### config.mk
export PLATFORM = asap7
export DESIGN_NAME = frame_reception
export DESIGN_NICKNAME = d
export VERILOG_FILES = /design/src/rtl/frame_reception.sv
export SDC_FILE = /design/constraint.sdc
export NUM_CORES = 1
export LEC_CHECK = 0
export BUFFER_PORTS_ARGS = -buffer_cell BUFx4_ASAP7_75t_R
export CAP_MARGIN = 30
export CORE_MARGIN = 2
export CORE_UTILIZATION = 50
export CORNER = BC
export DETAILED_ROUTE_END_ITERATION = 8
export PLACE_DENSITY = 0.74
export SLEW_MARGIN = 5
export SYNTH_ARGS = -nofsm -noshare
export SYNTH_HDL_FRONTEND = slang
export SYNTH_SLANG_ARGS = --single-unit
### constraint.sdc
# times in ps, capacitances in fF
create_clock -name clk -period 330 [get_ports clk]
set_clock_uncertainty 15 [all_clocks]
set_input_delay 66 -clock clk [delete_from_list [all_inputs] [get_ports clk]]
set_output_delay 66 -clock clk [all_outputs]
set_load 1 [all_outputs]
### src/rtl/frame_reception.sv
// frame_reception: byte-serial frame receiver with preamble/SFD hunt, header/payload parse and address filter.
// Define FRAME_RX_FCS_CHECK_EN to append and verify a 4-byte CRC-32 FCS after the payload.
module frame_reception #(
   parameter int unsigned PREAMBLE_LEN  = 7,
   parameter int unsigned PAYLOAD_BYTES = 4,
   parameter bit          PROMISC       = 1'b0
) (
   input  logic                       clk,
   input  logic                       rst_n,
   input  logic [7:0]                 rx_in,
   input  logic                       rx_dv,
   input  logic [47:0]                own_addr,
   output logic [47:0]                dest_addr,
   output logic [47:0]                src_addr,
   output logic [15:0]                eth_type,
   output logic [8*PAYLOAD_BYTES-1:0] data_out,
   output logic                       rx_done,
   output logic                       rx_err,
   output logic                       rx_busy
);

   localparam int unsigned DW   = 8 * PAYLOAD_BYTES;
   localparam int unsigned CMAX = (PAYLOAD_BYTES > 6) ? PAYLOAD_BYTES : 6;
   localparam int unsigned CW   = $clog2(CMAX);
   localparam int unsigned PW   = $clog2(PREAMBLE_LEN + 1);

   typedef enum logic [2:0] {
      IDLE,
      PREAMBLE,
      DEST,
      SRC,
      TYPE,
      DATA,
`ifdef FRAME_RX_FCS_CHECK_EN
      FCS,
`endif
      WAIT_IDLE
   } state_t;

   state_t          state;
   logic [PW-1:0]   pre_cnt;
   logic [CW-1:0]   byte_cnt;
   logic [47:0]     dest_sh, src_sh;
   logic [15:0]     type_sh;
   logic [DW-1:0]   data_sh;
   logic [47:0]     dest_nxt, src_nxt;
   logic [15:0]     type_nxt;
   logic [DW-1:0]   data_nxt;
   logic            addr_ok;
   logic            last;

   assign dest_nxt = {dest_sh[39:0], rx_in};
   assign src_nxt  = {src_sh[39:0], rx_in};
   assign type_nxt = {type_sh[7:0], rx_in};
   assign data_nxt = (data_sh << 8) | DW'(rx_in);
   assign addr_ok  = PROMISC || (dest_nxt == own_addr) || (dest_nxt == '1);
   assign rx_busy  = (state != IDLE);

   always_comb begin
      last = 1'b0;
      case (state)
         DEST, SRC: last = (byte_cnt == CW'(5));
         TYPE:      last = (byte_cnt == CW'(1));
         DATA:      last = (byte_cnt == CW'(PAYLOAD_BYTES - 1));
`ifdef FRAME_RX_FCS_CHECK_EN
         FCS:       last = (byte_cnt == CW'(3));
`endif
         default:   last = 1'b0;
      endcase
   end

`ifdef FRAME_RX_FCS_CHECK_EN
   logic [31:0] crc;
   logic [23:0] fcs_sh;
   logic [31:0] fcs_nxt;

   // FCS arrives LS byte first, so new bytes enter at the top
   assign fcs_nxt = {rx_in, fcs_sh};

   function automatic logic [31:0] crc32_byte(input logic [31:0] c, input logic [7:0] d);
      logic [31:0] r;
      r = c;
      for (int unsigned i = 0; i < 8; i++)
         r = (r[0] ^ d[i]) ? ((r >> 1) ^ 32'hEDB8_8320) : (r >> 1);
      return r;
   endfunction

   always_ff @(posedge clk or negedge rst_n) begin
      if (!rst_n)
         crc <= '1;
      else if (state == PREAMBLE)
         crc <= '1;
      else if (rx_dv && (state inside {DEST, SRC, TYPE, DATA}))
         crc <= crc32_byte(crc, rx_in);
   end
`endif

   always_ff @(posedge clk or negedge rst_n) begin
      if (!rst_n) begin
         state     <= IDLE;
         pre_cnt   <= '0;
         byte_cnt  <= '0;
         dest_sh   <= '0;
         src_sh    <= '0;
         type_sh   <= '0;
         data_sh   <= '0;
         dest_addr <= '0;
         src_addr  <= '0;
         eth_type  <= '0;
         data_out  <= '0;
         rx_done   <= 1'b0;
         rx_err    <= 1'b0;
`ifdef FRAME_RX_FCS_CHECK_EN
         fcs_sh    <= '0;
`endif
      end else begin
         rx_done <= 1'b0;
         rx_err  <= 1'b0;
         case (state)
            IDLE: begin
               if (rx_dv) begin
                  if (rx_in == 8'h55) begin
                     state   <= PREAMBLE;
                     pre_cnt <= PW'(1);
                  end else begin
                     state <= WAIT_IDLE;
                  end
               end
            end
            PREAMBLE: begin
               if (!rx_dv)
                  state <= IDLE;
               else if (rx_in == 8'hD5) begin
                  state    <= DEST;
                  byte_cnt <= '0;
               end else if (rx_in == 8'h55 && pre_cnt < PW'(PREAMBLE_LEN))
                  pre_cnt <= pre_cnt + 1'b1;
               else
                  state <= WAIT_IDLE;
            end
            WAIT_IDLE: begin
               if (!rx_dv)
                  state <= IDLE;
            end
            default: begin
               // All field states share the early-end abort and byte stepping
               if (!rx_dv) begin
                  rx_err <= 1'b1;
                  state  <= IDLE;
               end else begin
                  byte_cnt <= last ? '0 : byte_cnt + 1'b1;
                  case (state)
                     DEST: begin
                        dest_sh <= dest_nxt;
                        if (last) state <= addr_ok ? SRC : WAIT_IDLE;
                     end
                     SRC: begin
                        src_sh <= src_nxt;
                        if (last) state <= TYPE;
                     end
                     TYPE: begin
                        type_sh <= type_nxt;
                        if (last) state <= DATA;
                     end
                     DATA: begin
                        data_sh <= data_nxt;
                        if (last) begin
`ifdef FRAME_RX_FCS_CHECK_EN
                           state <= FCS;
`else
                           state     <= WAIT_IDLE;
                           rx_done   <= 1'b1;
                           dest_addr <= dest_sh;
                           src_addr  <= src_sh;
                           eth_type  <= type_sh;
                           data_out  <= data_nxt;
`endif
                        end
                     end
`ifdef FRAME_RX_FCS_CHECK_EN
                     FCS: begin
                        fcs_sh <= fcs_nxt[31:8];
                        if (last) begin
                           state <= WAIT_IDLE;
                           if (fcs_nxt == ~crc) begin
                              rx_done   <= 1'b1;
                              dest_addr <= dest_sh;
                              src_addr  <= src_sh;
                              eth_type  <= type_sh;
                              data_out  <= data_sh;
                           end else begin
                              rx_err <= 1'b1;
                           end
                        end
                     end
`endif
                     default: state <= IDLE;
                  endcase
               end
            end
         endcase
      end
   end

endmodule

### asap7_excerpts/config.mk
# Excerpt of asap7/config.mk
# A value set with ?= is a default, which the design's own settings replace.
export DONT_USE_CELLS          = *x1p*_ASAP7* *xp*_ASAP7*
export DONT_USE_CELLS          += SDF* ICG*
export PLACE_DENSITY ?= 0.60
export MIN_ROUTING_LAYER       ?= M2
export MIN_CLK_ROUTING_LAYER   ?= M4
export MAX_ROUTING_LAYER       ?= M7
### asap7_excerpts/tech.lef
# Excerpt of asap7/lef/asap7_tech_1x_201209.lef
LAYER M2
  TYPE ROUTING ;
  DIRECTION HORIZONTAL ;
  WIDTH 0.018 ;
  PITCH 0.045 0.036 ;
END M2
LAYER M3
  TYPE ROUTING ;
  DIRECTION VERTICAL ;
  PITCH 0.036 ;
  WIDTH 0.018 ;
END M3
LAYER M4
  TYPE ROUTING ;
  DIRECTION HORIZONTAL ;
  PITCH 0.048 ;
  WIDTH 0.024 ;
END M4
LAYER M5
  TYPE ROUTING ;
  DIRECTION VERTICAL ;
  PITCH 0.048 ;
  WIDTH 0.024 ;
END M5
LAYER M6
  TYPE ROUTING ;
  DIRECTION HORIZONTAL ;
  PITCH 0.064 ;
  WIDTH 0.032 ;
END M6
LAYER M7
  TYPE ROUTING ;
  DIRECTION VERTICAL ;
  PITCH 0.064 ;
  WIDTH 0.032 ;
  TYPE ROUTING ;
  DIRECTION VERTICAL ;
END M7
# Excerpt of asap7/lef/asap7sc7p5t_28_R_1x_220121a.lef
SITE asap7sc7p5t
  CLASS CORE ;
  SIZE 0.054 BY 0.270 ;
END asap7sc7p5t
### asap7_excerpts/setRC.tcl
# Excerpt of asap7/setRC.tcl
# Resistance in kohm and capacitance in fF, per um of wire. Final timing uses extracted values instead.
set_layer_rc -layer M2 -resistance 4.62311E-02 -capacitance 1.84542E-01
set_layer_rc -layer M3 -resistance 3.63251E-02 -capacitance 1.53955E-01
set_layer_rc -layer M4 -resistance 2.03083E-02 -capacitance 1.89434E-01
set_layer_rc -layer M5 -resistance 1.93005E-02 -capacitance 1.71593E-01
set_layer_rc -layer M6 -resistance 1.18619E-02 -capacitance 1.76146E-01
set_layer_rc -layer M7 -resistance 1.25311E-02 -capacitance 1.47030E-01
set_wire_rc -signal -resistance 3.23151E-02 -capacitance 1.73323E-01
set_wire_rc -clock -resistance 5.13971E-02 -capacitance 1.44549E-01
### asap7_excerpts/cells.lib
/* Excerpt of the cell library that the flow read, with its values unchanged. It holds, for a
   selection of cell families, the type with the most instances after synthesis of run 1. It also
   covers part of the worst setup path after synthesis of run 1. Delay tables are given for some
   arcs of that path. Where several tables fit an arc's edges, the slowest sets its delay; tables
   that set no delay on this path are left out. All files have the units and conditions of the
   first. Everything else is left out. */
/* asap7/lib/NLDM/asap7sc7p5t_AO_RVT_FF_nldm_211120.lib.gz */
library (asap7sc7p5t_AO_RVT_FF_nldm_211120) {
  delay_model : table_lookup;
  capacitive_load_unit (1,ff);
  leakage_power_unit : "1pW";
  time_unit : "1ps";
  voltage_unit : "1V";
  nom_temperature : 0;
  nom_voltage : 0.77;
  operating_conditions (PVT_0P77V_0C) {
    process : 1;
    temperature : 0;
    voltage : 0.77;
  }
  lu_table_template (delay_template_7x7_x1) {
    variable_1 : input_net_transition;
    variable_2 : total_output_net_capacitance;
  }
  cell (AOI211x1_ASAP7_75t_R) {
    area : 0.17496;
    pin (Y) {
      direction : output;
      function : "(!A1 * !B * !C) + (!A2 * !B * !C)";
      timing () {
        related_pin : "C";
        timing_sense : negative_unate;
        timing_type : combinational;
        when : "(!A1 * A2 * !B)";
        cell_fall (delay_template_7x7_x1) {
          index_1 ("5, 10, 20, 40, 80, 160, 320");
          index_2 ("0.72, 1.44, 2.88, 5.76, 11.52, 23.04, 46.08");
          values ( \
            "5.91974, 7.70586, 11.1809, 17.9548, 31.2752, 57.9034, 111.116", \
            "7.34189, 9.24734, 12.6983, 19.5069, 32.8866, 59.4755, 112.73", \
            "9.2565, 11.7514, 15.8443, 22.7371, 36.0375, 62.5882, 115.704", \
            "11.756, 15.0769, 20.4649, 28.8165, 42.3851, 68.9873, 122.074", \
            "14.9784, 19.3824, 26.5293, 37.6403, 54.6691, 82.1073, 134.761", \
            "19.1401, 24.8766, 34.3059, 49.1067, 71.6485, 106.541, 161.153", \
            "24.0167, 31.6425, 44.0123, 63.6113, 93.5667, 139.654, 209.529" \
          );
        }
      }
    }
    pin (A1) {
      direction : input;
      capacitance : 0.91577;
      rise_capacitance : 0.9071;
      fall_capacitance : 0.91577;
    }
    pin (A2) {
      direction : input;
      capacitance : 0.997;
      rise_capacitance : 0.981187;
      fall_capacitance : 0.997;
    }
    pin (B) {
      direction : input;
      capacitance : 0.975073;
      rise_capacitance : 0.958762;
      fall_capacitance : 0.975073;
    }
    pin (C) {
      direction : input;
      capacitance : 1.05968;
      rise_capacitance : 1.05968;
      fall_capacitance : 1.05803;
    }
  }
}
/* asap7/lib/NLDM/asap7sc7p5t_INVBUF_RVT_FF_nldm_220122.lib.gz */
library (asap7sc7p5t_INVBUF_RVT_FF_nldm_211120) {
  lu_table_template (delay_template_7x7_x1) {
    variable_1 : input_net_transition;
    variable_2 : total_output_net_capacitance;
  }
  cell (BUFx3_ASAP7_75t_R) {
    area : 0.08748;
    pin (Y) {
      direction : output;
      function : "A";
      timing () {
        related_pin : "A";
        timing_sense : positive_unate;
        timing_type : combinational;
        cell_rise (delay_template_7x7_x1) {
          index_1 ("5, 10, 20, 40, 80, 160, 320");
          index_2 ("1.44, 2.88, 5.76, 11.52, 23.04, 46.08, 92.16");
          values ( \
            "11.5991, 13.2707, 16.1685, 21.4832, 31.7658, 52.1587, 92.8633", \
            "13.1278, 14.7776, 17.6644, 22.9715, 33.2555, 53.6453, 94.3518", \
            "15.8255, 17.495, 20.3944, 25.6585, 35.9459, 56.3511, 97.0527", \
            "19.397, 21.1285, 24.0605, 29.4169, 39.6587, 60.0748, 100.767", \
            "24.01, 25.8579, 28.8689, 34.2457, 44.549, 64.9698, 105.804", \
            "29.7434, 31.8028, 35.0564, 40.4207, 50.6544, 71.1613, 111.883", \
            "36.184, 38.5544, 42.1955, 48.0169, 58.3653, 78.6883, 119.356" \
          );
        }
      }
    }
    pin (A) {
      direction : input;
      capacitance : 0.693513;
      rise_capacitance : 0.693366;
      fall_capacitance : 0.693513;
    }
  }
  cell (INVx1_ASAP7_75t_R) {
    area : 0.04374;
    leakage_power () {
      value : 32.6162;
    }
    pin (Y) {
      direction : output;
      function : "!A";
    }
    pin (A) {
      direction : input;
      capacitance : 0.683716;
      rise_capacitance : 0.683678;
      fall_capacitance : 0.683716;
    }
  }
}
/* asap7/lib/NLDM/asap7sc7p5t_OA_RVT_FF_nldm_211120.lib.gz */
library (asap7sc7p5t_OA_RVT_FF_nldm_211120) {
  cell (OA21x2_ASAP7_75t_R) {
    area : 0.10206;
    leakage_power () {
      value : 118.393;
    }
    pin (Y) {
      direction : output;
      function : "(A1 * B) + (A2 * B)";
    }
    pin (A1) {
      direction : input;
      capacitance : 0.618357;
      rise_capacitance : 0.61012;
      fall_capacitance : 0.618357;
    }
    pin (A2) {
      direction : input;
      capacitance : 0.64849;
      rise_capacitance : 0.64849;
      fall_capacitance : 0.648421;
    }
    pin (B) {
      direction : input;
      capacitance : 0.636321;
      rise_capacitance : 0.636321;
      fall_capacitance : 0.629252;
    }
  }
}
/* asap7/lib/NLDM/asap7sc7p5t_SIMPLE_RVT_FF_nldm_211120.lib.gz */
library (asap7sc7p5t_SIMPLE_RVT_FF_nldm_250407) {
  lu_table_template (delay_template_7x7) {
    variable_1 : input_net_transition;
    variable_2 : total_output_net_capacitance;
  }
  cell (NAND2x1_ASAP7_75t_R) {
    area : 0.08748;
    cell_leakage_power : 73.0228;
    leakage_power () {
      value : 73.0228;
    }
    pin (Y) {
      direction : output;
      function : "(!A) + (!B)";
    }
    pin (A) {
      direction : input;
      capacitance : 1.07898;
      rise_capacitance : 1.07898;
      fall_capacitance : 1.04531;
    }
    pin (B) {
      direction : input;
      capacitance : 1.08055;
      rise_capacitance : 1.07894;
      fall_capacitance : 1.08055;
    }
  }
  cell (NOR3x1_ASAP7_75t_R) {
    area : 0.16038;
    pin (Y) {
      direction : output;
      function : "(!A * !B * !C)";
      timing () {
        related_pin : "A";
        timing_sense : negative_unate;
        timing_type : combinational;
        cell_rise (delay_template_7x7) {
          index_1 ("5, 10, 20, 40, 80, 160, 320");
          index_2 ("0.72, 1.44, 2.88, 5.76, 11.52, 23.04, 46.08");
          values ( \
            "6.5491, 8.56408, 12.4378, 19.9998, 34.9844, 64.8903, 124.518", \
            "7.87921, 9.92119, 13.8058, 21.4021, 36.4334, 66.3029, 125.986", \
            "9.55968, 12.2477, 16.7024, 24.3232, 39.3542, 69.2684, 128.99", \
            "11.7696, 15.2238, 20.8781, 30.1026, 45.3081, 75.283, 134.99", \
            "14.5459, 18.9811, 26.3959, 38.2301, 56.8136, 87.3586, 147.068", \
            "18.1054, 23.7526, 33.2829, 48.5728, 72.8269, 110.281, 171.413", \
            "22.2067, 29.6078, 41.7849, 61.4368, 92.863, 141.954, 217.339" \
          );
        }
      }
    }
    pin (A) {
      direction : input;
      capacitance : 1.43523;
      rise_capacitance : 1.43523;
      fall_capacitance : 1.43052;
    }
    pin (B) {
      direction : input;
      capacitance : 1.39649;
      rise_capacitance : 1.34722;
      fall_capacitance : 1.39649;
    }
    pin (C) {
      direction : input;
      capacitance : 1.3572;
      rise_capacitance : 1.30257;
      fall_capacitance : 1.3572;
    }
  }
}
/* asap7/lib/NLDM/asap7sc7p5t_SEQ_RVT_FF_nldm_220123.lib */
library (asap7sc7p5t_SEQ_RVT_FF_nldm_220123) {
  cell (DFFASRHQNx1_ASAP7_75t_R) {
    area : 0.37908;
    leakage_power () {
      value : 190.671;
    }
    pin (QN) {
      direction : output;
      function : "IQN";
    }
    pin (CLK) {
      direction : input;
      capacitance : 0.503152;
      rise_capacitance : 0.503152;
      fall_capacitance : 0.502958;
    }
    pin (D) {
      direction : input;
      capacitance : 0.623429;
      rise_capacitance : 0.623429;
      fall_capacitance : 0.620511;
    }
    pin (RESETN) {
      direction : input;
      capacitance : 0.802909;
      rise_capacitance : 0.802909;
      fall_capacitance : 0.800303;
    }
    pin (SETN) {
      direction : input;
      capacitance : 1.16446;
      rise_capacitance : 1.16211;
      fall_capacitance : 1.16446;
    }
    ff (IQN,IQNN) {
      clear : "!SETN";
      clocked_on : "CLK";
      next_state : "!D";
      preset : "!RESETN";
    }
  }
}
# Word level (Yosys, flattened, before mapping)
# Index checks and enable logic that the tools add are counted.
# totals
register_bits,291
latchBits,0
ram_bits,0
mem_bits_ro,0
out_inout_bits,147
word_cells,92
n_memories,0
# op_classes
addsub,2
multipliers,0
div,0
magnitude_cmp,1
n_eq_ne,25
shifts,0
muxes,32
bitwise,3
n_reduce_logical,16
# op_table
operator,n
3-bit 2-to-1 mux,21
48-bit equality test,1
"48-bit equality test, second input constant",1
32-bit by 8-bit OR with 32-bit output,1
"5-bit != test, second input constant",3
3-bit AND reduction,5
"2-bit != test, second input constant",7
"3-bit equality test, second input constant",4
3-bit case mux with 2 select lines,2
3-bit case mux with 4 select lines,1
"3-bit by 2-bit equality test with 1-bit output, second input constant",3
3-bit case mux with 3 select lines,1
"8-bit by 7-bit equality test with 1-bit output, second input constant",1
"8-bit equality test, second input constant",1
7-bit AND reduction,1
"3-bit by 1-bit adder with 3-bit output, second input constant",2
"3-bit by 1-bit equality test with 1-bit output, second input constant",2
1-bit 2-to-1 mux,6
6-bit AND reduction,1
"5-bit by 3-bit != test with 1-bit output, second input constant",1
"4-bit != test, second input constant",1
4-bit AND reduction,1
2-bit OR reduction,2
3-bit zero test,1
8 further kinds,9

# Depth between registers and ports, before layout
# Gate-level depths: netlist of run 1.
# depth
ltp_word,7
mapped_depth,11

# Worst setup path before layout of run 1
# Ideal clock, no wire load.
# synth_path
path_type,input to register
startpoint,in rx_in[2]
endpoint,reg state[2]
setup_ps,15.1
arrival_time_ps,232.1
required_ps,299.9
path_slack_ps,67.8
path_stages,7
path_cell_list,BUFx3 AND3x1 AND5x2 AND4x1 AOI211x1 OA211x2 NOR3x1
# synth_between
elab_chain_len,7
elab_cells_between_ends,17
# synth_lines
item,line,text
from (decl),10,"input logic [7:0] rx_in,"
48-bit equality test,56,assign addr_ok = PROMISC || (dest_nxt == own_addr) || (dest_nxt == '1);
1-bit logical OR,56,
3-bit 2-to-1 mux (2 in a row),155,if (last) state <= addr_ok ? SRC : WAIT_IDLE;
3-bit case mux with 4 select lines,152,case (state)
3-bit 2-to-1 mux,147,if (!rx_dv) begin
3-bit case mux with 3 select lines,119,case (state)
to (signal assigned),155,
to (decl),40,state_t state;
# Several ways; a longest one is shown, not always the timed one. The select of a mux whose other input is x is not followed.
# A chain may end at the register's enable or synchronous reset.

# Worst setup path in the final report of run 1
# layout_path
startpoint,reg state[1]
endpoint,reg eth_type[1]
# layout_between
elab_chain_len,4
elab_cells_between_ends,12
# layout_lines
item,line,text
3-bit by 2-bit equality test with 1-bit output (tied with other cells),61,case (state)
2-bit OR reduction / 3-bit OR reduction (equally long branches),-,
1-bit case mux with 3 select lines / 1-bit inverter (equally long branches),-,
4-bit AND reduction (no line) *,-,
to (signal assigned),175,eth_type <= type_sh;
to (decl),15,"output logic [15:0] eth_type,"
# Every way passes the cells marked *; elsewhere a longest branch is shown, timed or not.

# Use of the excerpt's cells after synthesis of run 1
# synth_cells_by_type
cell,n,total_area_um2
DFFASRHQNx1,291,110.312
INVx1,160,6.998
NAND2x1,144,12.597
OA21x2,139,14.186
BUFx3,17,1.487
NOR3x1,2,0.321
AOI211x1,1,0.175
types not in the excerpt (29),494,51.672
total,1248,197.749

# Slew, load and delay along the worst setup path after synthesis of run 1
# Ideal clock, no wire load.
# synth_launch
path_type,input to register
port_arrival_ps,66.0
# synth_arcs
cell,arc,edge_in_out,input_slew_ps,output_load_fF,arc_delay_ps
BUFx3,A to Y,rise to rise,0.0,6.19,15.1
AND3x1,A to Y,rise to rise,15.4,1.60,21.8
AND5x2,E to Y,rise to rise,14.3,2.54,32.2
AND4x1,D to Y,rise to rise,15.4,1.06,24.1
AOI211x1,C to Y,rise to fall,12.5,6.09,21.1
OA211x2,B to Y,fall to fall,63.5,1.43,44.0
NOR3x1,A to Y,fall to rise,12.3,0.62,8.0
# synth_capture
arrival_time_ps,232.1
required_ps,299.9
path_slack_ps,67.8

==> run summary, run 1 <==
The path category of the worst min-delay check was primary input to async pin. In the final routing, the length of wire on M2 measures 1520 microns. The remaining antenna violation count after routing was 0; the first-pass GRT wire length was 6630 microns.

STA classifies the critical path endpoint as a register. For the worst-skew pair, the clock arrives at the later sink with an insertion delay of 71 ps. The endpoint identified for the worst register-to-register timing path is eth_type[1].

Routed wire length on M3: 2140 microns. The number of cells produced by synthesis came out at 1248. The area growth from synthesis to layout was 21.7%; the clock buffer count from CTS was 35. The clock root buffer master was BUFx4.

Across all register-to-register paths, the minimum setup slack is 22 ps. For this run, the share of the core covered by cells in the final layout is 61.6%. The die covers 571 sq um. In the final timing run, aggregate negative setup slack is 0 ps. The number of global-route vias before repair was 11800. In this run the static leakage power is 0.132 uW.

Derived from the worst setup path, the maximum achievable clock frequency is 3.24 GHz. The run gives 0 as the final number of max-transition violations. In this design, the stage delay of the slowest critical-path cell is 66 ps. The mapped netlist covers 198 sq um. The most common flop cell mapped by yosys is DFFASRHQNx1. The initial core utilization came out at 50.6%. Ranked by total cell area, the synthesized netlist is headed by DFFASRHQNx1, OA21x2, NAND2x1, AOI21x1, INVx1. The number of antenna diodes in the final layout is 0. TritonCTS built the clock tree. Signal routing reaches up to M5. The tools report the first-pass iteration count of the detailed router as 4. The worst register-to-register path has a depth of 7.

Setup repair after global routing left no endpoint under its margin. After detailed routing, the number of remaining DRC violations is 0. For this block, the initial DRC count from the detailed router was 469.

After synthesis, the largest area contributor takes up 55.8% of total cell area. For this run, asynchronously set or reset flops after synthesis account for 100%. The largest fanout on the critical path was 54. In this run the horizontal extent of the chip is 23.9 microns. The level count of the clock H-tree is 2. The worst setup path is launched from a register. The portion of the post-synthesis area used by sequential elements is 55.8%, and the arrival time of data at the critical path endpoint is 350 ps. Once detailed placement completed, the half-perimeter wirelength came to 3140 microns. The tools report the count of distinct cell types in the synthesized netlist as 36. Top cell type by total area after synthesis: DFFASRHQNx1. The average instance in the mapped netlist occupies 0.158 sq um.

The most common cell in the synthesized netlist was DFFASRHQNx1. Max-cap violations in this run came to 0. Summed over all layers, the global routing overflow is 0. Pin slew with the least headroom to its limit: 152 ps. Of the cells placed in the final design, the portion with a size suffix greater than 1 is 32.1%. The slowest cell on the critical path is DFFASRHQNx1.

The floorplan has 73 rows. The core region is 391 sq um. Wires add up to 4340 microns. The routed wire length on M4 is 434 microns, and the number of setup violations in the final report is 0.

The die extent in y is 23.9 microns, and the overall fraction of global-route tracks in use is 9.10%. The worst path in the final design needs a cycle of 308 ps, including I/O delays and setup. The number of buffers inserted by port buffering was 205.

The tools report the maximum number of pins on one net before global-route repair as 67. In this run the power density over the cells is 18500 nW/um^2. The total power of the final layout is 4460 uW.

The critical path goes through INVx2 -> OR4x1 -> AO21x1 -> OR2x2 -> INVx6 -> BUFx6f -> OA21x2. The flow ran to the end, and the final reports show no timing, DRC or antenna violations. After the last flow step, the layout net total stands at 1795. The TritonCTS sink count came out at 291.

In the synthesized netlist, the cells that appear most often are DFFASRHQNx1, INVx1, NAND2x1, OA21x2, AOI21x1. The startpoint of the worst-slack reg-to-reg timing path is state[1]. The congestion estimate from routability-driven global placement came to 0.587. Across the VDD grid, the largest voltage drop is 4.30 mV. The data required time of the critical path is 371 ps, and the count of endpoints failing hold in the final timing report is 0.

For this design the top-level I/O count stands at 206. In this run the post-CTS setup repair buffer count came out at 0. The final route contains 12900 vias. In the finished design, the share of the clock period the worst path needs comes to 93.4%.

The clock-pin transition on the worst setup and hold timing paths is 12 ps. In the routed layout, each cell is associated on average with a via count of 6.77. In this run, synthesis produced a sequential element count of 291. In this run the tightest slew margin relative to its limit is 52.4%.

For the number of buffers on the longest clock path, the log shows 3. The critical path is of the register to register type. The total number of yosys warnings was 1. The average wire per standard cell came out at 2.28 microns.
-- repair_timing --
action                    CTS  global route
resized for setup           0             0
hold buffers                3             0
hold endpoints to repair   44             0
-- critical path, delay by kind of cell (launching register included) --
kind	cells	cell delay (ps)
compound gates	2	42
buf+inv	3	87
flops	1	66
simple gates	2	57
-- report_power, final --
group	leakage (uW)	switching [uW]	internal, uW	total (uW)
registers	0.0330	394	1600	1990
clock network	0.00716	466	633	1100
logic	0.0923	632	737	1370
total	0.132	1490	2970	4460
-- layout by cell type (no fill, tap or decap), types with 22 or more instances in the layout --
cell type    instances
DFFASRHQNx1        291
TIEHIx1            291
BUFx4              209
INVx1              160
NAND2x1            144
OA21x2             139
AOI21x1            104
AND2x2              67
AND3x1              64
AO21x1              48
XOR2x2              42
NOR2x1              39
BUFx8               37
AND4x1              22
-- registers in the layout, indices dropped and copies added, names as in the netlist --
signal and count:
rx_done 1, dest_sh 48, state 3, type_sh 16, rx_err 1, data_sh 24
src_sh 48, pre_cnt 3, data_out 32, src_addr 48, eth_type 16, dest_addr 48
byte_cnt 3
-- how the worst max path moves through the flow --
stage,startpoint,to,slack (ps),depth (start not counted)
after floorplan,rx_in[2],state[2],68,7
after global placement,state[1],eth_type[11],38,7
after detailed placement,state[1],src_addr[34],37,7
after CTS,state[1],src_addr[35],32,7
after global routing,state[1],src_addr[37],18,7
final,state[1],eth_type[1],22,7
-- per-layer routing --
layer / vias up / track usage (%)
M1: 4675 / -
M2: 7247 / 20.4
M3: 792 / 18.3
M4: 179 / 2.78
M5: 0 / 3.24
M6: 0 / 0
M7: - / 0
-- metrics by stage --
stage | setup WS, ps | hold slack (ps) | std cells | instance area, sq um
after floorplan | 67.8 | 23.3 | 1538 | 210
after global placement | 38.1 | 25.1 | 1842 | 232
after detailed placement | 37.4 | 24.9 | 1842 | 232
after CTS | 31.8 | 2.65 | 1904 | 241
after global routing | 17.7 | 2.32 | 1904 | 241
final | 21.7 | 5.42 | 1904 | 241
-- area by class of cell --
cell class | instances | area (sq um)
clock buffer | 57 | 8.40
clock inverter | 2 | 0.175
fill | 2025 | 150
inverter | 162 | 7.17
multi-input combinational | 717 | 73.0
sequential | 291 | 110
tap | 146 | 4.26
tie | 291 | 12.7
timing repair buffer | 238 | 24.5
-- cells by family (layout without fill, tap and decap cells) --
family          after synthesis  after routing  share of synthesized area (%)
other cells                   1            291                         0.0221
simple gates                367            367                           16.8
compound gates              300            300                           16.1
flops                       291            291                           55.8
xor+xnor                     50             50                           4.06
buf+inv                     239            459                           7.27
(Power assumes the default switching activity.)
==> run 2, diff against run 1 <==
--- a/config.mk
+++ b/config.mk
@@ -7,11 +7,13 @@
 export LEC_CHECK = 0
 export BUFFER_PORTS_ARGS = -buffer_cell BUFx4_ASAP7_75t_R
 export CAP_MARGIN = 30
+export CELL_PAD_IN_SITES_DETAIL_PLACEMENT = 0
+export CELL_PAD_IN_SITES_GLOBAL_PLACEMENT = 2
 export CORE_MARGIN = 2
-export CORE_UTILIZATION = 50
+export CORE_UTILIZATION = 25
 export CORNER = BC
 export DETAILED_ROUTE_END_ITERATION = 8
-export PLACE_DENSITY = 0.74
+export PLACE_DENSITY = 0.58
 export SLEW_MARGIN = 5
 export SYNTH_ARGS = -nofsm -noshare
 export SYNTH_HDL_FRONTEND = slang
==> run summary, run 2 (same netlist as run 1, synthesis figures left out) <==
Routed signal wires occupy layers up through M5. The I/O pin total was 206; the fmax was 3.20 GHz. Setup violations remaining at the end of the flow were counted as 0. The worst setup path is launched from a register. The cell area power density works out to 18400 nW/um^2. The logs give 0 for the global route total overflow and 1 for the level count of the clock H-tree.

The repair_antennas step left the layout with diodes totalling 0. The routed wire length on M3 came out at 2390 microns. For the data required time of the critical path, the log shows 365 ps. Number of buffers inserted by port buffering: 205. Leakage power: 0.133 uW.

CTS placed an instance of BUFx8 at the clock tree root. For the first-pass iteration count of the detailed router, the log shows 3. The share of total power dissipated in the clock network is 24.5%. In this run, placement finished with an instance count of 1954.

The worst setup path is captured at a register. The count of endpoints failing hold in the final timing report was 0; the clock latency on the worst-skew pair was 68 ps. The run gives 11600 as the number of global-route vias before repair. For the proportion of power drawn by flip-flops and latches, the log shows 44.7%. The area growth from synthesis to layout works out to 22.9%. The run gives 0 as the remaining antenna violation count after routing. Summed over all nets, the switching power comes to 1540 uW.

For this design, the sink count on the clock tree is 291. The first-pass GRT wire length is 7600 microns, and the die extent in y is 32.1 microns. The arrival time of data at the critical path endpoint is 347 ps. After detailed routing, the average wire length per cell comes to 2.61 microns. Along the worst path, the maximum fanout reaches 52. The critical setup path kind is register to register.

In this run the core area contains 103 standard-cell rows. Cells with a size suffix above 1 make up 31.1% of the layout. The smallest clock period supported by the final layout is computed as 312 ps.

Measured in cells, the most critical reg-to-reg path has a length of 7. In the final timing run, aggregate negative setup slack is 0 ps. The internal power of the cells totals 2930 uW.

Once the floorplan was initialized, standard cells occupied 25.4% of the core. In the global route stage, overall resource usage came out at 5.91%. The tools report the maximum number of pins on one net before global-route repair as 70. The detailed-route DRC error count is 0, and the proportion of total power due to net switching is 34.5%. The relative contribution of combinational cells to total power was 30.9%.

The worst slew margin relative to its limit came out at 43.1%. The register-to-register setup slack is 18 ps. The min-delay analysis places its worst path in the category primary input to async pin. The finished layout holds 1987 standard cells, fillers aside. After detailed routing, the total wire length is 5180 microns. Across the VDD grid, the largest voltage drop is 6.25 mV. In the detailed route, the total length drawn on M4 is 342 microns. The die covers 1030 sq um. TritonCTS built the clock tree.

At the pin with the least slew margin, the transition time is 182 ps. The tools report the layout net count as 1777. Number of instances resized during post-cts repair: 0. The tools report the final number of max-transition violations as 0.

Summed over all nets, the half-perimeter wirelength after detailed placement is 3740 microns. The clock passes through at most 3 buffers. The library cells used most frequently in the layout, excluding fill and tap cells, are DFFASRHQNx1, TIEHIx1, BUFx4.

Dividing the detail-routed via count by the number of cells gives 6.35. For this block, the via count after detailed routing is 12600. The core box area was 779 sq um; the number of DRC violations after detailed-routing iteration 0 was 220. After detailed routing, the wire length on M2 is 2220 microns.

The die is 32.1 microns wide. The clock buffer count from CTS is 19. At the end of routability-driven placement, the weighted congestion stood at 0.542.

The tools report the max-capacitance violation count as 0. Setup repair after global routing left no endpoint under its margin. The flow ran to the end, and the final reports show no timing, DRC or antenna violations. Dividing the final minimum period by the clock period gives 94.6%.

Clock-pin slew was measured on the worst setup and hold paths at 12 ps.
[run 2: metal layers]
metal  vias up  track usage, %
M3         465            11.4
M7           -               0
M1        4628               -
M4         153            1.98
M2        7375            13.9
M6           0               0
M5           0            1.70
[run 2: stage by stage]
| stage | util (%) | power (uW) | setup slack (ps) | hold slack (ps) | area, sq um |
|---|---|---|---|---|---|
| final | 31.2 | 4480 | 18.0 | 6.61 | 243 |
| after global routing | 31.2 | 4660 | 1.35 | 6.27 | 243 |
| after CTS | 31.2 | 4540 | 21.1 | 5.23 | 243 |
| after detailed placement | 30.2 | 3440 | 26.9 | 25.0 | 235 |
| after global placement | 30.2 | 3430 | 29.9 | 25.0 | 235 |
| after floorplan | - | 3000 | 67.8 | 23.3 | 210 |
[run 2: final cells by class]
cell class,count,area [sq um]
multi-input combinational,717,73.1
inverter,162,7.17
tie,291,12.7
timing repair buffer,236,24.6
clock inverter,3,0.525
clock buffer,29,7.07
tap,258,7.52
sequential,291,110
fill,3716,536
[run 2: final timing paths]
check	endpoint	startpoint
min reg2reg	pre_cnt[2]	pre_cnt[2]
min	data_out[19]	rst_n
min in group clk	type_sh[0]	rx_in[0]
max in group asynchronous	dest_addr[12]	rst_n
max reg2reg	data_out[22]	state[1]
max	data_out[22]	state[1]
[run 2: worst max-delay path, cell delays in order (launching register included)]
cell and delay, ps:
DFFASRHQNx1 66, INVx2 18, OR4x1 27, AO21x1 19
OR2x2 31, INVx6 33, BUFx6f 31, OA21x2 21
[run 2: timing repair]
action | 4_1_cts | 5_1_grt
setup buffers | 0 | 0
hold endpoints to repair | 44 | 0
hold buffers | 1 | 0
[run 2: power by group through the flow]
stage,clock network [uW],registers (uW),logic [uW]
3_3_place_gp,0,2040,1390
4_1_cts,1120,2010,1400
3_5_place_dp,0,2040,1400
2_1_floorplan,0,1930,1070
6_report,1100,2000,1380
5_1_grt,1160,2030,1460
==> run 3, diff against run 2 <==
--- a/config.mk
+++ b/config.mk
@@ -7,13 +7,11 @@
 export LEC_CHECK = 0
 export BUFFER_PORTS_ARGS = -buffer_cell BUFx4_ASAP7_75t_R
 export CAP_MARGIN = 30
-export CELL_PAD_IN_SITES_DETAIL_PLACEMENT = 0
-export CELL_PAD_IN_SITES_GLOBAL_PLACEMENT = 2
 export CORE_MARGIN = 2
 export CORE_UTILIZATION = 25
 export CORNER = BC
 export DETAILED_ROUTE_END_ITERATION = 8
-export PLACE_DENSITY = 0.58
+export PLACE_DENSITY = 0.45
 export SLEW_MARGIN = 5
 export SYNTH_ARGS = -nofsm -noshare
 export SYNTH_HDL_FRONTEND = slang
==> run summary, run 3 (same netlist as run 1, synthesis figures left out) <==
The run finished with clean final reports. The tools report the arrival time of data at the critical path endpoint as 344 ps. The number of buffers on the longest clock path is 3. The number of post-CTS setup repair buffers is 0, and the largest vdd supply drop is 5.10 mV. Kind of start point of the critical path: a register. Family with the most delay on the worst path: buffers and inverters.

Walking the worst path, the cells encountered are INVx2 -> OR4x1 -> AO21x1 -> OR2x2 -> INVx6 -> BUFx6f -> OA21x2. Global routing finished with a remaining overflow of 0. The tools report the level count of the clock H-tree as 1.

Headroom to the max-slew limit came out at 61.6%. The number of buffers added to fix hold violations after cts came out at 3. TritonCTS built the clock tree. After the first detailed-routing iteration, the DRC count stood at 324. The number of buffer and inverter stages on the critical path was 3; the final hold slack was 3.69 ps. The first-pass iteration count of the detailed router is 4. The logic depth of the worst register-to-register path was 7; the detailed placement HPWL was 3730 microns.

The path class of the tightest hold or removal check is primary input to async pin. The instance count on the critical path is 7, and the count of inserted antenna diode cells is 0. The average vias per placed instance was 6.41. Slowest cell on the critical path: DFFASRHQNx1. In the global route stage, overall resource usage came out at 5.84%. Setup total negative slack on the finished layout was measured at 0 ps. The clock-pin transition on the worst setup and hold timing paths was 14 ps.

Entering global routing, the biggest net connects 49 pins. The number of global-route vias before repair was 11700. The row count was 103; the largest fanout on the critical path was 40. The post-route netlist has 31.1% of its cells at a drive strength greater than 1. The tools report the placer's final routability congestion estimate as 0.535. Dividing the detail-routed wire length by the instance count gives 2.59 microns.

The final number of max-transition violations is 0, and the total via count after detailed routing is 12700. The number of filler instances in the final layout was 3685; the detailed-route DRC error count was 0. The period utilization is 92.7%, and the die extent in y is 32.1 microns. The initial core utilization is 25.4%. The width of the die came out at 32.1 microns. On the worst path, the slowest cell contributes a delay of 67 ps. The clock net in this run drives a total of 291 sinks. The tool flagged a number of max-cap violations equal to 0. At the later pin of the worst-skew pair, clock insertion delay measures 71 ps.

The layout net count was 1776; the clock buffer count from CTS was 18. The count of endpoints failing hold in the final timing report is 0. By startpoint and endpoint, the worst setup path is classified as register to register.

The number of instances resized during post-cts repair was 0. The final critical path time including I/O delays and setup was 306 ps; the core box area was 779 sq um. For this design the top-level I/O count stands at 206.

The area growth from synthesis to layout is 22.9%, and the data required time of the critical path is 368 ps. The number of buffers inserted by port buffering was 205. The floorplan step defined a die boundary enclosing 1030 sq um.

In the layout the commonest cells are DFFASRHQNx1, TIEHIx1, BUFx4. For this run, the top clock speed supported by timing is 3.27 GHz. The total detailed-routing wirelength came out at 5150 microns. The tools report the clock root buffer master as BUFx8. Cell area power density: 18300 nW/um^2.

Setup violations remaining at the end of the flow were counted as 0. Setup repair after global routing left no endpoint under its margin. Once detail routing completed, the nets flagged for antenna violations numbered 0.

Summed over all cells, the static leakage comes to 0.133 uW. For the pin with the worst max-slew slack, the measured transition is 123 ps. STA classifies the critical path endpoint as a register. The first global-routing pass estimated 7540 microns of wire.
-- run 3: cell count changes in the layout (fill, tap and decap cells not counted), sizes merged --
cell,previous run,this run
INV,164,168
BUF,265,262
CKINVDC,1,0
-- run 3: per-stage QoR --
step | setup WS, ps | cells | instance area, sq um | utilization (%) | power (uW)
3_5_place_dp | 37.5 | 1952 | 236 | 30.2 | 3430
6_report | 24.0 | 1987 | 243 | 31.2 | 4450
2_1_floorplan | 67.8 | 1538 | 210 | - | 3000
5_1_grt | 13.6 | 1987 | 243 | 31.2 | 4620
4_1_cts | 31.7 | 1987 | 243 | 31.2 | 4500
3_3_place_gp | 41.3 | 1952 | 236 | 30.2 | 3430
-- run 3: final timing paths --
path | start | endpoint | slack (ps)
worst max register to register | state[1] | src_addr[20] | 24
worst max-delay path | state[1] | src_addr[20] | 24
worst min-delay path | rst_n | data_out[16] | 4
worst min register to register | pre_cnt[2] | pre_cnt[2] | 24
max in group asynchronous | rst_n | src_sh[5] | 184
min in group clk | rx_in[6] | src_sh[6] | 13
-- run 3: worst min-delay path, cell delays in order --
cell and delay [ps]:
BUFx2 10, BUFx2 12, BUFx6f 19
-- run 3: area by class of cell --
| type | instances | area (sq um) | area share [%] |
|---|---|---|---|
| sequential | 291 | 110 | 45.4 |
| multi-input combinational | 717 | 73.1 | 30.1 |
| timing repair buffer | 236 | 25.0 | 10.3 |
| tie | 291 | 12.7 | 5.24 |
| tap | 258 | 7.52 | 3.10 |
| inverter | 162 | 7.17 | 2.95 |
| clock buffer | 26 | 6.69 | 2.75 |
| clock inverter | 6 | 0.467 | 0.192 |
-- run 3: power by group --
part           total (uW)  internal, uW  switching (uW)
Sequential           2000          1600             409
Clock                1070           572             493
Combinational        1380           741             642
Total                4450          2910            1540
-- run 3: metal layers --
layer	vias to the layer above	GRT usage (%)	routed length (microns)
M1	4627	-	-
M7	-	0	0
M3	559	11.3	2390
M6	0	0	0
M2	7421	13.7	2130
M5	0	1.43	191
M4	135	2.22	439
